===== src/rtl/sifh_hist_reader.sv =====
// Histogram readout: walks every bin of every pixel, finds the peak bin per
// pixel, and clears each bin as it is read so the RAM is ready for the next
// acquisition.
//
// state | meaning
// ------+------------------------------------------------------------
// IDLE  | waiting for start while the writer is not accumulating
// READ  | issuing one RAM read per cycle for the current pixel
// DRAIN | last read's data arrives; final compare and clear
// OUT   | peak result presented, held until out_ready
// FIN   | one-cycle done pulse, then back to IDLE
module sifh_hist_reader #(
  parameter int BIN_W = 6,
  parameter int PIX_W = 2,
  parameter int CNT_W = 8
) (
  input  logic                   clk,
  input  logic                   res,
  input  logic                   start,
  input  logic                   acq_active,
  output logic [PIX_W+BIN_W-1:0] raddr,
  output logic                   rEnable,
  input  logic [CNT_W-1:0]       rdata,
  output logic [PIX_W+BIN_W-1:0] waddr,
  output logic                   wEnable,
  output logic                   busy,
  output logic                   out_valid,
  input  logic                   out_ready,
  output logic [PIX_W-1:0]       out_pixel,
  output logic [BIN_W-1:0]       peak_bin,
  output logic [CNT_W-1:0]       peak_count,
  output logic                   empty,
  output logic                   done
);

  localparam int AW = PIX_W + BIN_W;
  localparam logic [BIN_W-1:0] BIN_LAST = {BIN_W{1'b1}};
  localparam logic [PIX_W-1:0] PIX_LAST = {PIX_W{1'b1}};

  typedef enum logic [2:0] {
    S_IDLE,
    S_READ,
    S_DRAIN,
    S_OUT,
    S_FIN
  } state_t;

  state_t            state_q, state_d;
  logic [PIX_W-1:0]  pix_q;
  logic [BIN_W-1:0]  bin_q;
  logic              rd_pend_q;
  logic [AW-1:0]     rd_addr_q;
  logic [CNT_W-1:0]  max_cnt_q;
  logic [BIN_W-1:0]  max_bin_q;
  logic              init_pass;
  logic              next_pixel;

  // State register
  always_ff @(posedge clk) begin
    if (!res) state_q <= S_IDLE;
    else      state_q <= state_d;
  end

  // Next-state decode and state-driven outputs
  always_comb begin
    state_d    = state_q;
    raddr      = '0;
    rEnable    = 1'b1;
    busy       = 1'b1;
    out_valid  = 1'b0;
    done       = 1'b0;
    init_pass  = 1'b0;
    next_pixel = 1'b0;
    wEnable    = rd_pend_q;
    waddr      = rd_pend_q ? rd_addr_q : '0;
    case (state_q)
      S_IDLE: begin
        busy = 1'b0;
        if (start && !acq_active) begin
          state_d   = S_READ;
          init_pass = 1'b1;
        end
      end
      S_READ: begin
        raddr   = {pix_q, bin_q};
        rEnable = 1'b0;
        if (bin_q == BIN_LAST) state_d = S_DRAIN;
      end
      S_DRAIN: state_d = S_OUT;
      S_OUT: begin
        out_valid = 1'b1;
        if (out_ready) begin
          if (pix_q == PIX_LAST) begin
            state_d = S_FIN;
          end else begin
            state_d    = S_READ;
            next_pixel = 1'b1;
          end
        end
      end
      S_FIN: begin
        done    = 1'b1;
        state_d = S_IDLE;
      end
      default: state_d = S_IDLE;
    endcase
  end

  // Address counters, read pipeline and running maximum
  always_ff @(posedge clk) begin
    if (!res) begin
      pix_q     <= '0;
      bin_q     <= '0;
      rd_pend_q <= 1'b0;
      rd_addr_q <= '0;
      max_cnt_q <= '0;
      max_bin_q <= '0;
    end else begin
      rd_pend_q <= (state_q == S_READ);
      if (state_q == S_READ) begin
        rd_addr_q <= {pix_q, bin_q};
        bin_q     <= bin_q + 1'b1;
      end
      // The compare uses the bin index the data belongs to, not the current counter.
      if (rd_pend_q && (rdata > max_cnt_q)) begin
        max_cnt_q <= rdata;
        max_bin_q <= rd_addr_q[BIN_W-1:0];
      end
      if (init_pass || next_pixel) begin
        pix_q     <= init_pass ? '0 : pix_q + 1'b1;
        bin_q     <= '0;
        max_cnt_q <= '0;
        max_bin_q <= '0;
      end
      if (state_q == S_FIN) pix_q <= '0;
    end
  end

  assign out_pixel  = pix_q;
  assign peak_bin   = max_bin_q;
  assign peak_count = max_cnt_q;
  assign empty      = (state_q == S_OUT) && (max_cnt_q == '0);

endmodule


===== config.mk =====
export PLATFORM = ihp-sg13g2
export DESIGN_NAME = sifh_hist_reader
export DESIGN_NICKNAME = d
export VERILOG_FILES = /design/src/rtl/sifh_hist_reader.sv
export SDC_FILE = /design/constraint.sdc
export NUM_CORES = 1
export LEC_CHECK = 0
export BUFFER_PORTS_ARGS = -buffer_cell sg13g2_buf_2
export CORE_MARGIN = 20
export CORE_UTILIZATION = 47
export CTS_CLUSTER_DIAMETER = 50
export DETAILED_ROUTE_END_ITERATION = 10
export GPL_ROUTABILITY_DRIVEN = 0
export PLACE_DENSITY = 0.74
export SLEW_MARGIN = 0
export SYNTH_ARGS = -nofsm -noshare
export SYNTH_HDL_FRONTEND = slang
export SYNTH_SLANG_ARGS = --single-unit

===== constraint.sdc =====
create_clock -name clk -period 2.1 [get_ports clk]
set_input_delay 0.21 -clock clk [delete_from_list [all_inputs] [get_ports clk]]
set_output_delay 0.21 -clock clk [all_outputs]
set_load 0.03 [all_outputs]

======== Word level (Yosys, flattened, before mapping) ========
Index checks and enable logic that the tools add are counted.
word-level totals
  flip-flop bits (word level) ............. 34
  latch bits .............................. 0
  memory bits (writable) .................. 0
  ROM bits ................................ 0
  input bits .............................. 13
  output and inout port bits .............. 38
  logic and storage cells ................. 47
  memories ................................ 0
operators by class
  $add $sub $neg .......................... 2
  $mul .................................... 0
  div/mod/pow operators ................... 0
  order comparisons ....................... 1
  equal/unequal tests ..................... 9
  shifts and indexed selects .............. 0
  mux-type cells .......................... 17
  bitwise logic cells ..................... 1
  reduce and logical (&&, ||, !) cells .... 10
operators with widths
  kind                                                              number
  8-bit 2-to-1 mux                                                  2
  3-bit 2-to-1 mux                                                  4
  3-bit one-hot mux with 4 select lines                             1
  1-bit 2-to-1 mux                                                  9
  8-bit > comparator                                                1
  8-bit logical NOT                                                 1
  6-bit by 1-bit adder with 6-bit output (second input constant)    1
  3-bit by 2-bit == test with 1-bit output (second input constant)  2
  6-bit == test (second input constant)                             1
  2-bit inequality test (second input constant)                     3
  2-bit OR reduction                                                2
  3-bit by 1-bit == test with 1-bit output (second input constant)  1
  3-bit == test (second input constant)                             1
  1-bit logical AND                                                 3
  3-bit logical NOT                                                 1
  3-bit AND reduction                                               1
  2-bit by 1-bit adder with 2-bit output (second input constant)    1
  2-bit == test (second input constant)                             1
  2-bit 2-to-1 mux                                                  1
  1-bit logical NOT                                                 1
  1-bit logical OR                                                  1
  1-bit NOT                                                         1

======== Logic depth before layout (Yosys ltp) ========
Gate-level depths: netlist (run 1).
  depth in word-level cells ............... 6
  gate-level depth with buffers ........... 7
  mapped depth without buffers ............ 6

======== Worst setup path before layout (run 1) ========
No wires, ideal clock.
  path kind ............................... register to register
  start ................................... register state_q[1]
  end ..................................... register max_cnt_q[6] (netlist: peak_count[6])
  setup time .............................. 0.122 ns
  arrival ................................. 1.128 ns
  data required time ...................... 1.978 ns
  setup slack ............................. 0.850 ns
  stages on the path, launching flop included .. 8
  buffers on the path ..................... 1
  period minus slack after synthesis ...... 1.250 ns
  cells stage by stage .................... dfrbpq_1 > nor3_2 > inv_2 > o21ai_1 > nor2_2 > buf_8 > and2_1 > mux2_1
on the way
  cells in the longest elaborated chain, start to end .. 4
  elaborated cells between the ends (all ways) .. 6
  classes of those cells .................. 1 x eq/ne; 2 x mux; 3 x reduce/logical
RTL lines
  item                                                                                  RTL line  text
  start: declaration                                                                    48        state_t state_q, state_d;
  start signal: assignment                                                              61        else state_q <= state_d;
  3-bit by 2-bit == test with 1-bit output / 3-bit logical NOT (equally long branches)  76        case (state_q)
  1-bit 2-to-1 mux                                                                      76
  1-bit logical OR (*)                                                                  129       if (init_pass || next_pixel) begin
  2-bit OR reduction (no line) (*)                                                      -
  end signal: assignment                                                                126       max_cnt_q <= rdata;
  end: declaration                                                                      53        logic [CNT_W-1:0] max_cnt_q;
Every way passes the cells marked *; elsewhere a longest branch is shown, timed or not.
A chain may end at the register's enable or synchronous reset.

======== Worst setup path in the final report (run 1) ========
  start ................................... register max_cnt_q[1] (netlist: peak_count[1])
  end ..................................... register max_bin_q[2] (netlist: peak_bin[2])
on the way
  cells in the longest elaborated chain, start to end .. 2
RTL lines
  item                    RTL line  text
  8-bit > comparator      125       if (rd_pend_q && (rdata > max_cnt_q)) begin
  1-bit logical AND       125
  end signal: assignment  127       max_bin_q <= rd_addr_q[BIN_W-1:0];
  end: declaration        54        logic [BIN_W-1:0] max_bin_q;
No other way between the ends.

==> metrics.yaml, run 1 <==
synth_top_area_share_pct: 49.5
critical_path.endpoint_type: "register"
antenna_cells: 0
reg2reg_depth: 6
hold_path.class: "primary input to register"
synth_area_um2: 3360
first_pass_iters: 4
clock_sinks: 34
cts_made_buffers: 9
place_ws_ns: 0.537
yosysUniqueCellTypes: 30
wire_per_inst_um: 20.6
clock-root-buffer: "buf_4"
antenna_found_initial: 0
clockBufferDepth: 2
drtIter0Drc: 74
drive_above_1_share_pct: 22.2
r2r-end: "peak_bin[2]"
cts_resized: 0
die_area_um2: 15500
post-route-period-util_pct: 73.0
synth_area_leaders: "dfrbpq_1, and2_1, mux2_1"
nFillCells: 364
synth_seq_cells: 34
setup_viol: 0
hold_viol: 0
drv_fanout: 0
dp_cells: 282
leakage_nw: 173
wl_metal4_um: 74
vias_per_cell: 5.09
setup_tns_ns: 0
reg2reg_from: "peak_count[1]"
cts_hold_buf: 0
drc_errors: 0
num_tap_cells: 0
grt_pass1_wl_um: 9840
synth_warnings: 1
cap_viol_max_count: 0
maxSlewHeadroom_pct: 79.1
initial_core_util_pct: 50.4
grt_pass1_vias: 1604
whs_ns: 0.155
io_buffers: 50
yosys-top-cells-count: "and2_1, dfrbpq_1, mux2_1, nand2b_1, inv_1"
reg2reg_slack_ns: 0.57
rsz0062_at_grt: "no"
worstSkewPairLatency_ns: 0.23
startpoint: "peak_count[1]"
worstSetupPathType: "register to register"
cellPowerDensity_nw_per_um2: 314
io_pins: 51
wl_metal2_um: 3410
crit_arrival_ns: 1.64
grt_max_degree: 9
pwr-share-comb_pct: 7.7
max_freq_mhz: 652
area_growth_pct: 25.1
htreeDepth: 3
die-height_um: 125
finClkSkew_ns: 0.00565
finalWorstSetupSlack_ns: 0.566
peakVddDrop_uv: 2020
top_layer: "Metal4"
p_sw_w: 0.000222
maxSlewViolCount: 0
endpoint: "peak_bin[2]"
die_w_um: 125
num_rows: 21
grt_use_total_pct: 5.86
final_cells: 297
synth.avg_cell_area_um2: 17.2
startpoint_type: "register"
status: "finished, final reports clean"
worst-path-max-fanout: 8
placed_area_um2: 4040
fin_nets: 306
cell_internal_pwr_w: 0.00110
cts_setup_buffers: 0
syn_inst: 196
swShare_pct: 16.8
yosys_most_used_dff: "dfrbpq_1"
netlist.top_cell.by_area: "dfrbpq_1"
grt-ovfl-total: 0
yosysMostFrequentCell: "and2_1"
cts.clk_slew.worst_paths_ns: 0.04
num_vias: 1513
final_cell_area_um2: 4210
worst_ep_required_time_ns: 2.21
hpwl_um: 4980
route.metal3.wl_um: 2650
cts_tree: "done"
min_period_ns: 1.53
clkPwrFrac_pct: 24.4
tightest_slew_ns: 0.523
p_seq_share_pct: 67.9
routed_wl_um: 6130
ant_nets: 0
fp.coreArea_um2: 6670
synth-seq-area-share_pct: 49.5
-- flip-flops by register name (all words and copies together), names as in the netlist --
register and flops:
state_q 3, wEnable 1, peak_count 8, out_pixel 2
bin_q 6, peak_bin 6, rd_addr_q 8
-- cells in the final DEF (no fill, tap or decap), types with 2 or more instances in the layout --
cell,Yosys,final
a21o_1,8,8
a21oi_1,3,3
a221oi_1,3,3
a22oi_1,2,2
and2_1,55,55
and3_1,3,3
buf_1,4,9
buf_2,1,51
buf_4,0,9
dfrbpq_1,34,34
inv_1,9,15
mux2_1,13,13
nand2_1,5,5
nand2b_1,10,10
nand3_1,5,5
nand4_1,3,3
nor2_1,3,3
nor2b_1,4,4
nor3_1,8,8
nor3_2,2,2
nor4_1,2,2
o21ai_1,3,3
or2_1,2,2
tiehi,1,34
xnor2_1,5,5
xor2_1,2,2
-- power groups by stage --
stage	logic (W)	registers (W)	clock network (W)
final	0.000101	0.000898	0.000322
after global routing	0.000113	0.000898	0.000360
after CTS	0.000101	0.000898	0.000333
after detailed placement	0.000101	0.000908	0
after global placement	0.000100	0.000908	0
after floorplan	0.0000690	0.000913	0
-- worst min path at each step --
stage / startpoint / end / slack [ns] / depth (start not counted)
finish: out_ready / state_q[2] / 0.16 / 3
CTS: out_ready / state_q[2] / 0.14 / 3
detailed placement: out_pixel[1] / out_pixel[1] / 0.31 / 2
global route: out_ready / state_q[2] / 0.14 / 3
floorplan: out_ready / state_q[1] / 0.29 / 1
global placement: out_pixel[1] / out_pixel[1] / 0.29 / 2
-- worst max-delay path, stage by stage (launching register included) --
cell	delay, ns
dfrbpq_1	0.24
nand2b_1	0.08
a21oi_1	0.10
o21ai_1	0.08
a221oi_1	0.46
buf_2	0.27
mux2_1	0.19
-- metal layers --
layer	track usage (%)	up-vias
Metal4	0	0
Metal2	15.2	647
Metal1	-	850
Metal3	9.01	16
Metal5	0	-
-- through the flow --
stage,utilization [%],power (W)
final,63.1,0.00132
after global routing,63.1,0.00137
after CTS,63.1,0.00133
after detailed placement,60.7,0.00101
after global placement,60.7,0.00101
after floorplan,-,0.000982
-- area by class of cell --
class                      instances  area, µm²  area share [%]
tie                               34        247            5.86
multi-input combinational        144       1550            36.8
timing repair buffer              60        528            12.5
inverter                          10       56.2            1.34
clock inverter                     6       32.7           0.776
clock buffer                       9        131            3.10
sequential                        34       1670            39.6
-- kinds of logic after synthesis --
kind of cell / Yosys count / synth area share [%]
compound gates: 19 / 6.58
xor+xnor: 7 / 3.02
simple gates: 105 / 29.4
mux: 13 / 7.02
other cells: 1 / 0.216
buf+inv: 17 / 4.21
flops: 34 / 49.5
Note: power is estimated with default switching activity, not from simulation.
==> inputs of run 2 (changes only) <==
Settings changed: PLACE_DENSITY 0.74 to 0.77.
Clock period 2.1 ns to 1.4 ns, I/O delays scaled along.
==> run 2 against run 1 <==
  * First-iteration DRC count shrank 38%
  * Sequential cell count stayed put
  * Non-clock buffer count is 8 higher
  * Combinational power is 56% higher
  * Core utilization grew 0.90 points
  * Power grew 50%
==> metrics.yaml, run 2 (same netlist as run 1, synthesis figures left out) <==
status: "finished, final reports clean"
grt_pass1_wl_um: 10000
clockBufferDepth: 2
drtIter0Drc: 46
post-route-util_pct: 64.0
area_growth_pct: 26.9
cpMostUsedCell: "buf_2"
antenna_found_initial: 0
fin_nets: 314
io_pins: 51
io_buffers: 50
min_period_ns: 1.26
mostFrequentLayoutCells: "and2_1, buf_2, dfrbpq_1, tiehi, buf_1"
drive_above_1_share_pct: 22.0
num_vias: 1539
nFillCells: 359
clock_sinks: 34
maxSlewViolCount: 0
routed_wl_um: 6260
worstSetupPathType: "register to primary output"
multi_input_area_um2: 1550
grt-ovfl-total: 0
setup_tns_ns: 0
dp_cells: 286
max_freq_mhz: 792
htreeDepth: 3
grt_max_degree: 9
drc_errors: 0
post-route-period-util_pct: 90.2
cts_made_buffers: 9
wire_per_inst_um: 20.5
leakage_nw: 170
die-height_um: 125
peakVddDrop_uv: 3120
initial_core_util_pct: 50.4
critical_path.endpoint_type: "primary output"
cpPeakStageDelay_ns: 0.23
final_cells: 305
cellPowerDensity_nw_per_um2: 465
cts_tree: "done"
num_tap_cells: 0
num_rows: 21
startpoint_type: "register"
power_w: 0.00199
finClkSkew_ns: 0.00537
maxSlewHeadroom_pct: 90.8
drv_fanout: 0
regArea_um2: 1670
vias_per_cell: 5.05
route.metal3.wl_um: 2550
ant_nets: 0
cap_viol_max_count: 0
hold_path.class: "primary input to register"
hold_viol: 0
die_w_um: 125
wl_metal4_um: 85
crit_arrival_ns: 1.12
rsz0062_at_grt: "no"
fp.coreArea_um2: 6670
worstSkewPairLatency_ns: 0.22
crit_slowest_cell: "dfrbpq_1"
crit_chain: "inv_1 -> nor3_2 -> buf_2 -> buf_1 -> and2_1 -> buf_2"
cts.clk_slew.worst_paths_ns: 0.04
hpwl_um: 5160
first_pass_iters: 4
grt_pass1_vias: 1588
clock-root-buffer: "buf_4"
wl_metal2_um: 3630
setup_viol: 0
final_common_cell: "and2_1"
antenna_cells: 0
worst-path-max-fanout: 8
tightest_slew_ns: 0.230
die_area_um2: 15500
worst_ep_required_time_ns: 1.26
grt_use_total_pct: 5.82
-- run 2: per-stage QoR --
step	hold slack, ns	area (µm²)	setup slack, ns
6_report	0.0977	4270	0.138
5_1_grt	0.0945	4270	0.0367
4_1_cts	0.0904	4240	0.000270
3_5_place_dp	0.305	4070	0.159
3_3_place_gp	0.293	4070	0.227
2_1_floorplan	0.222	3600	0.150
-- run 2: where the power goes --
part           internal (W)  switching [W]
clock network      0.000248       0.000233
logic             0.0000702      0.0000880
registers           0.00133      0.0000124
-- run 2: critical path, delay by kind of cell, from the launching register on --
family | cells | cell delay, ns
buf+inv | 4 | 0.44
simple gates | 2 | 0.24
flops | 1 | 0.23
-- run 2: per-layer routing --
metal / GRT usage, % / part of all wire (%)
Metal2: 15.7 / 58
Metal3: 8.51 / 41
Metal4: 0 / 1.4
Metal5: 0 / 0
-- run 2: timing repair --
item,CTS,global route
gates resized for setup,0,1
setup buffers,0,4
hold buffers,0,0
endpoints found under the setup margin,0,4
-- run 2: cell type report --
| type | instances | share of cell area [%] |
|---|---|---|
| repair buffers | 68 | 13.8 |
| flip-flops and latches | 34 | 39.0 |
| inverters | 10 | 1.32 |
| clock inverters | 6 | 0.765 |
| multi-input cells | 144 | 36.3 |
| clock buffers | 9 | 3.06 |
| tie cells | 34 | 5.78 |
-- run 2: path summary, 6_finish.rpt --
kind,from,to,slack [ns],cells after the start
worst min-delay path,res,rd_addr_q[7],0.1,2
worst max-delay path,state_q[0],raddr[2],0.14,6
worst max register to register,peak_count[1],peak_bin[5],0.14,6
worst min register to register,out_pixel[1],out_pixel[1],0.31,2
==> inputs of run 3 (changes only) <==
Settings changed: PLACE_DENSITY 0.77 to 0.74.
Clock period 1.4 ns to 1.28 ns, I/O delays scaled along.
==> run 3 against run 2 <==
  * Clock-buffer cell count unchanged
  * Core utilization up 0.14 points
  * Clock power up 8.7%
  * Clock skew down 0.0013 ns
  * Critical path type unchanged
==> metrics.yaml, run 3 (same netlist as run 1, synthesis figures left out) <==
clkPwrFrac_pct: 24.1
worst-path-max-fanout: 4
tightest_slew_ns: 0.209
worst_ep_required_time_ns: 1.15
clock_sinks: 34
grt_pass1_vias: 1579
place_ws_ns: 0.0706
max_freq_mhz: 840
vias_per_cell: 4.94
initial_core_util_pct: 50.4
whs_path_depth: 2
clockBufferDepth: 2
finalWorstSetupSlack_ns: 0.0898
cellPowerDensity_nw_per_um2: 508
maxSlewViolCount: 0
wire_per_inst_um: 20.8
io_pins: 51
num_vias: 1498
drtIter0Drc: 73
drv_fanout: 0
cap_viol_max_count: 0
grt_max_degree: 9
final_cell_area_um2: 4280
clock-root-buffer: "buf_4"
p_seq_share_pct: 67.7
placed_area_um2: 4080
fp.coreArea_um2: 6670
setup_viol: 0
pwr-share-comb_pct: 8.2
num_rows: 21
antenna_found_initial: 0
area_growth_pct: 27.2
die-height_um: 125
ant_nets: 0
post-route-period-util_pct: 93.0
min_period_ns: 1.19
drc_errors: 0
grt-ovfl-total: 0
routed_wl_um: 6290
maxSlewHeadroom_pct: 91.7
grt_use_total_pct: 5.67
drive_above_1_share_pct: 22.8
rsz0062_at_grt: "yes"
cts_tree: "done"
die_w_um: 125
swShare_pct: 16.7
antenna_cells: 0
status: "finished, final reports clean"
grt_pass1_wl_um: 9680
p_sw_w: 0.000363
worstSetupPathType: "register to primary output"
cell_internal_pwr_w: 0.00181
final_common_cell: "and2_1"
io_buffers: 50
htreeDepth: 3
die_area_um2: 15500
leakage_nw: 165
cts_made_buffers: 9
hold_viol: 0
num_tap_cells: 0
mostFrequentLayoutCells: "and2_1, buf_2, dfrbpq_1, tiehi, inv_1"
fin_nets: 312
cts.clk_slew.worst_paths_ns: 0.04
startpoint_type: "register"
crit_arrival_ns: 1.06
hpwl_um: 5130
critical_path.endpoint_type: "primary output"
peakVddDrop_uv: 5890
reg2reg_depth: 6
hold_path.class: "primary input to register"
finClkSkew_ns: 0.00408
first_pass_iters: 4
worstSkewPairLatency_ns: 0.22
run 3: changes by cell type in the layout (fill, tap and decap cells not counted), sizes merged:
cell  previous run  this run
buf             77        75
run 3: worst max-delay path: stages (launching register included):
cell and delay [ns]:
dfrbpq_1 0.23, inv_1 0.08, nor3_2 0.15, buf_1 0.14, and2_1 0.12, buf_2 0.12
run 3: repair_timing:
item	in CTS	in global routing
setup endpoints to repair	0	19
setup buffers	0	2
resized for setup	0	5
hold buffers	0	0
run 3: final cells by class:
| class | count | area [µm²] |
|---|---|---|
| clock inverters | 6 | 32.7 |
| inverters | 10 | 56.2 |
| clock buffers | 9 | 131 |
| flip-flops and latches | 34 | 1670 |
| repair buffers | 66 | 597 |
| multi-input cells | 144 | 1550 |
| tie cells | 34 | 247 |
| fillers | 378 | 2390 |
run 3: power by group through the flow:
stage	Clock, W	Combinational, W	Sequential (W)
2_1_floorplan	0	0.000113	0.00150
3_3_place_gp	0	0.000169	0.00149
3_5_place_dp	0	0.000171	0.00149
4_1_cts	0.000541	0.000171	0.00147
5_1_grt	0.000579	0.000198	0.00147
6_report	0.000524	0.000179	0.00147
run 3: routing by layer:
| metal | routed length (µm) | GRT usage [%] | vias up |
|---|---|---|---|
| Metal1 | - | - | 850 |
| Metal2 | 3600 | 15.0 | 621 |
| Metal3 | 2580 | 8.51 | 23 |
| Metal4 | 90 | 0 | 4 |
| Metal5 | 22 | 0 | - |
run 3: path summary, 6_finish.rpt:
kind	end	from	slack (ns)
min reg2reg	out_pixel[1]	out_pixel[1]	0.33
max reg2reg	peak_bin[0]	peak_count[1]	0.09
max	raddr[5]	state_q[0]	0.09
min	rd_addr_q[7]	res	0.08
run 3: stage by stage:
stage	utilization [%]	power, W	hold slack (ns)	cells	setup TNS, ns
after floorplan	-	0.00161	0.210	229	0
after global placement	61.1	0.00166	0.292	286	0
after detailed placement	61.1	0.00166	0.306	286	0
after CTS	63.6	0.00218	0.0651	301	0
after global routing	64.1	0.00225	0.0646	303	-0.0140
final	64.1	0.00217	0.0751	303	0
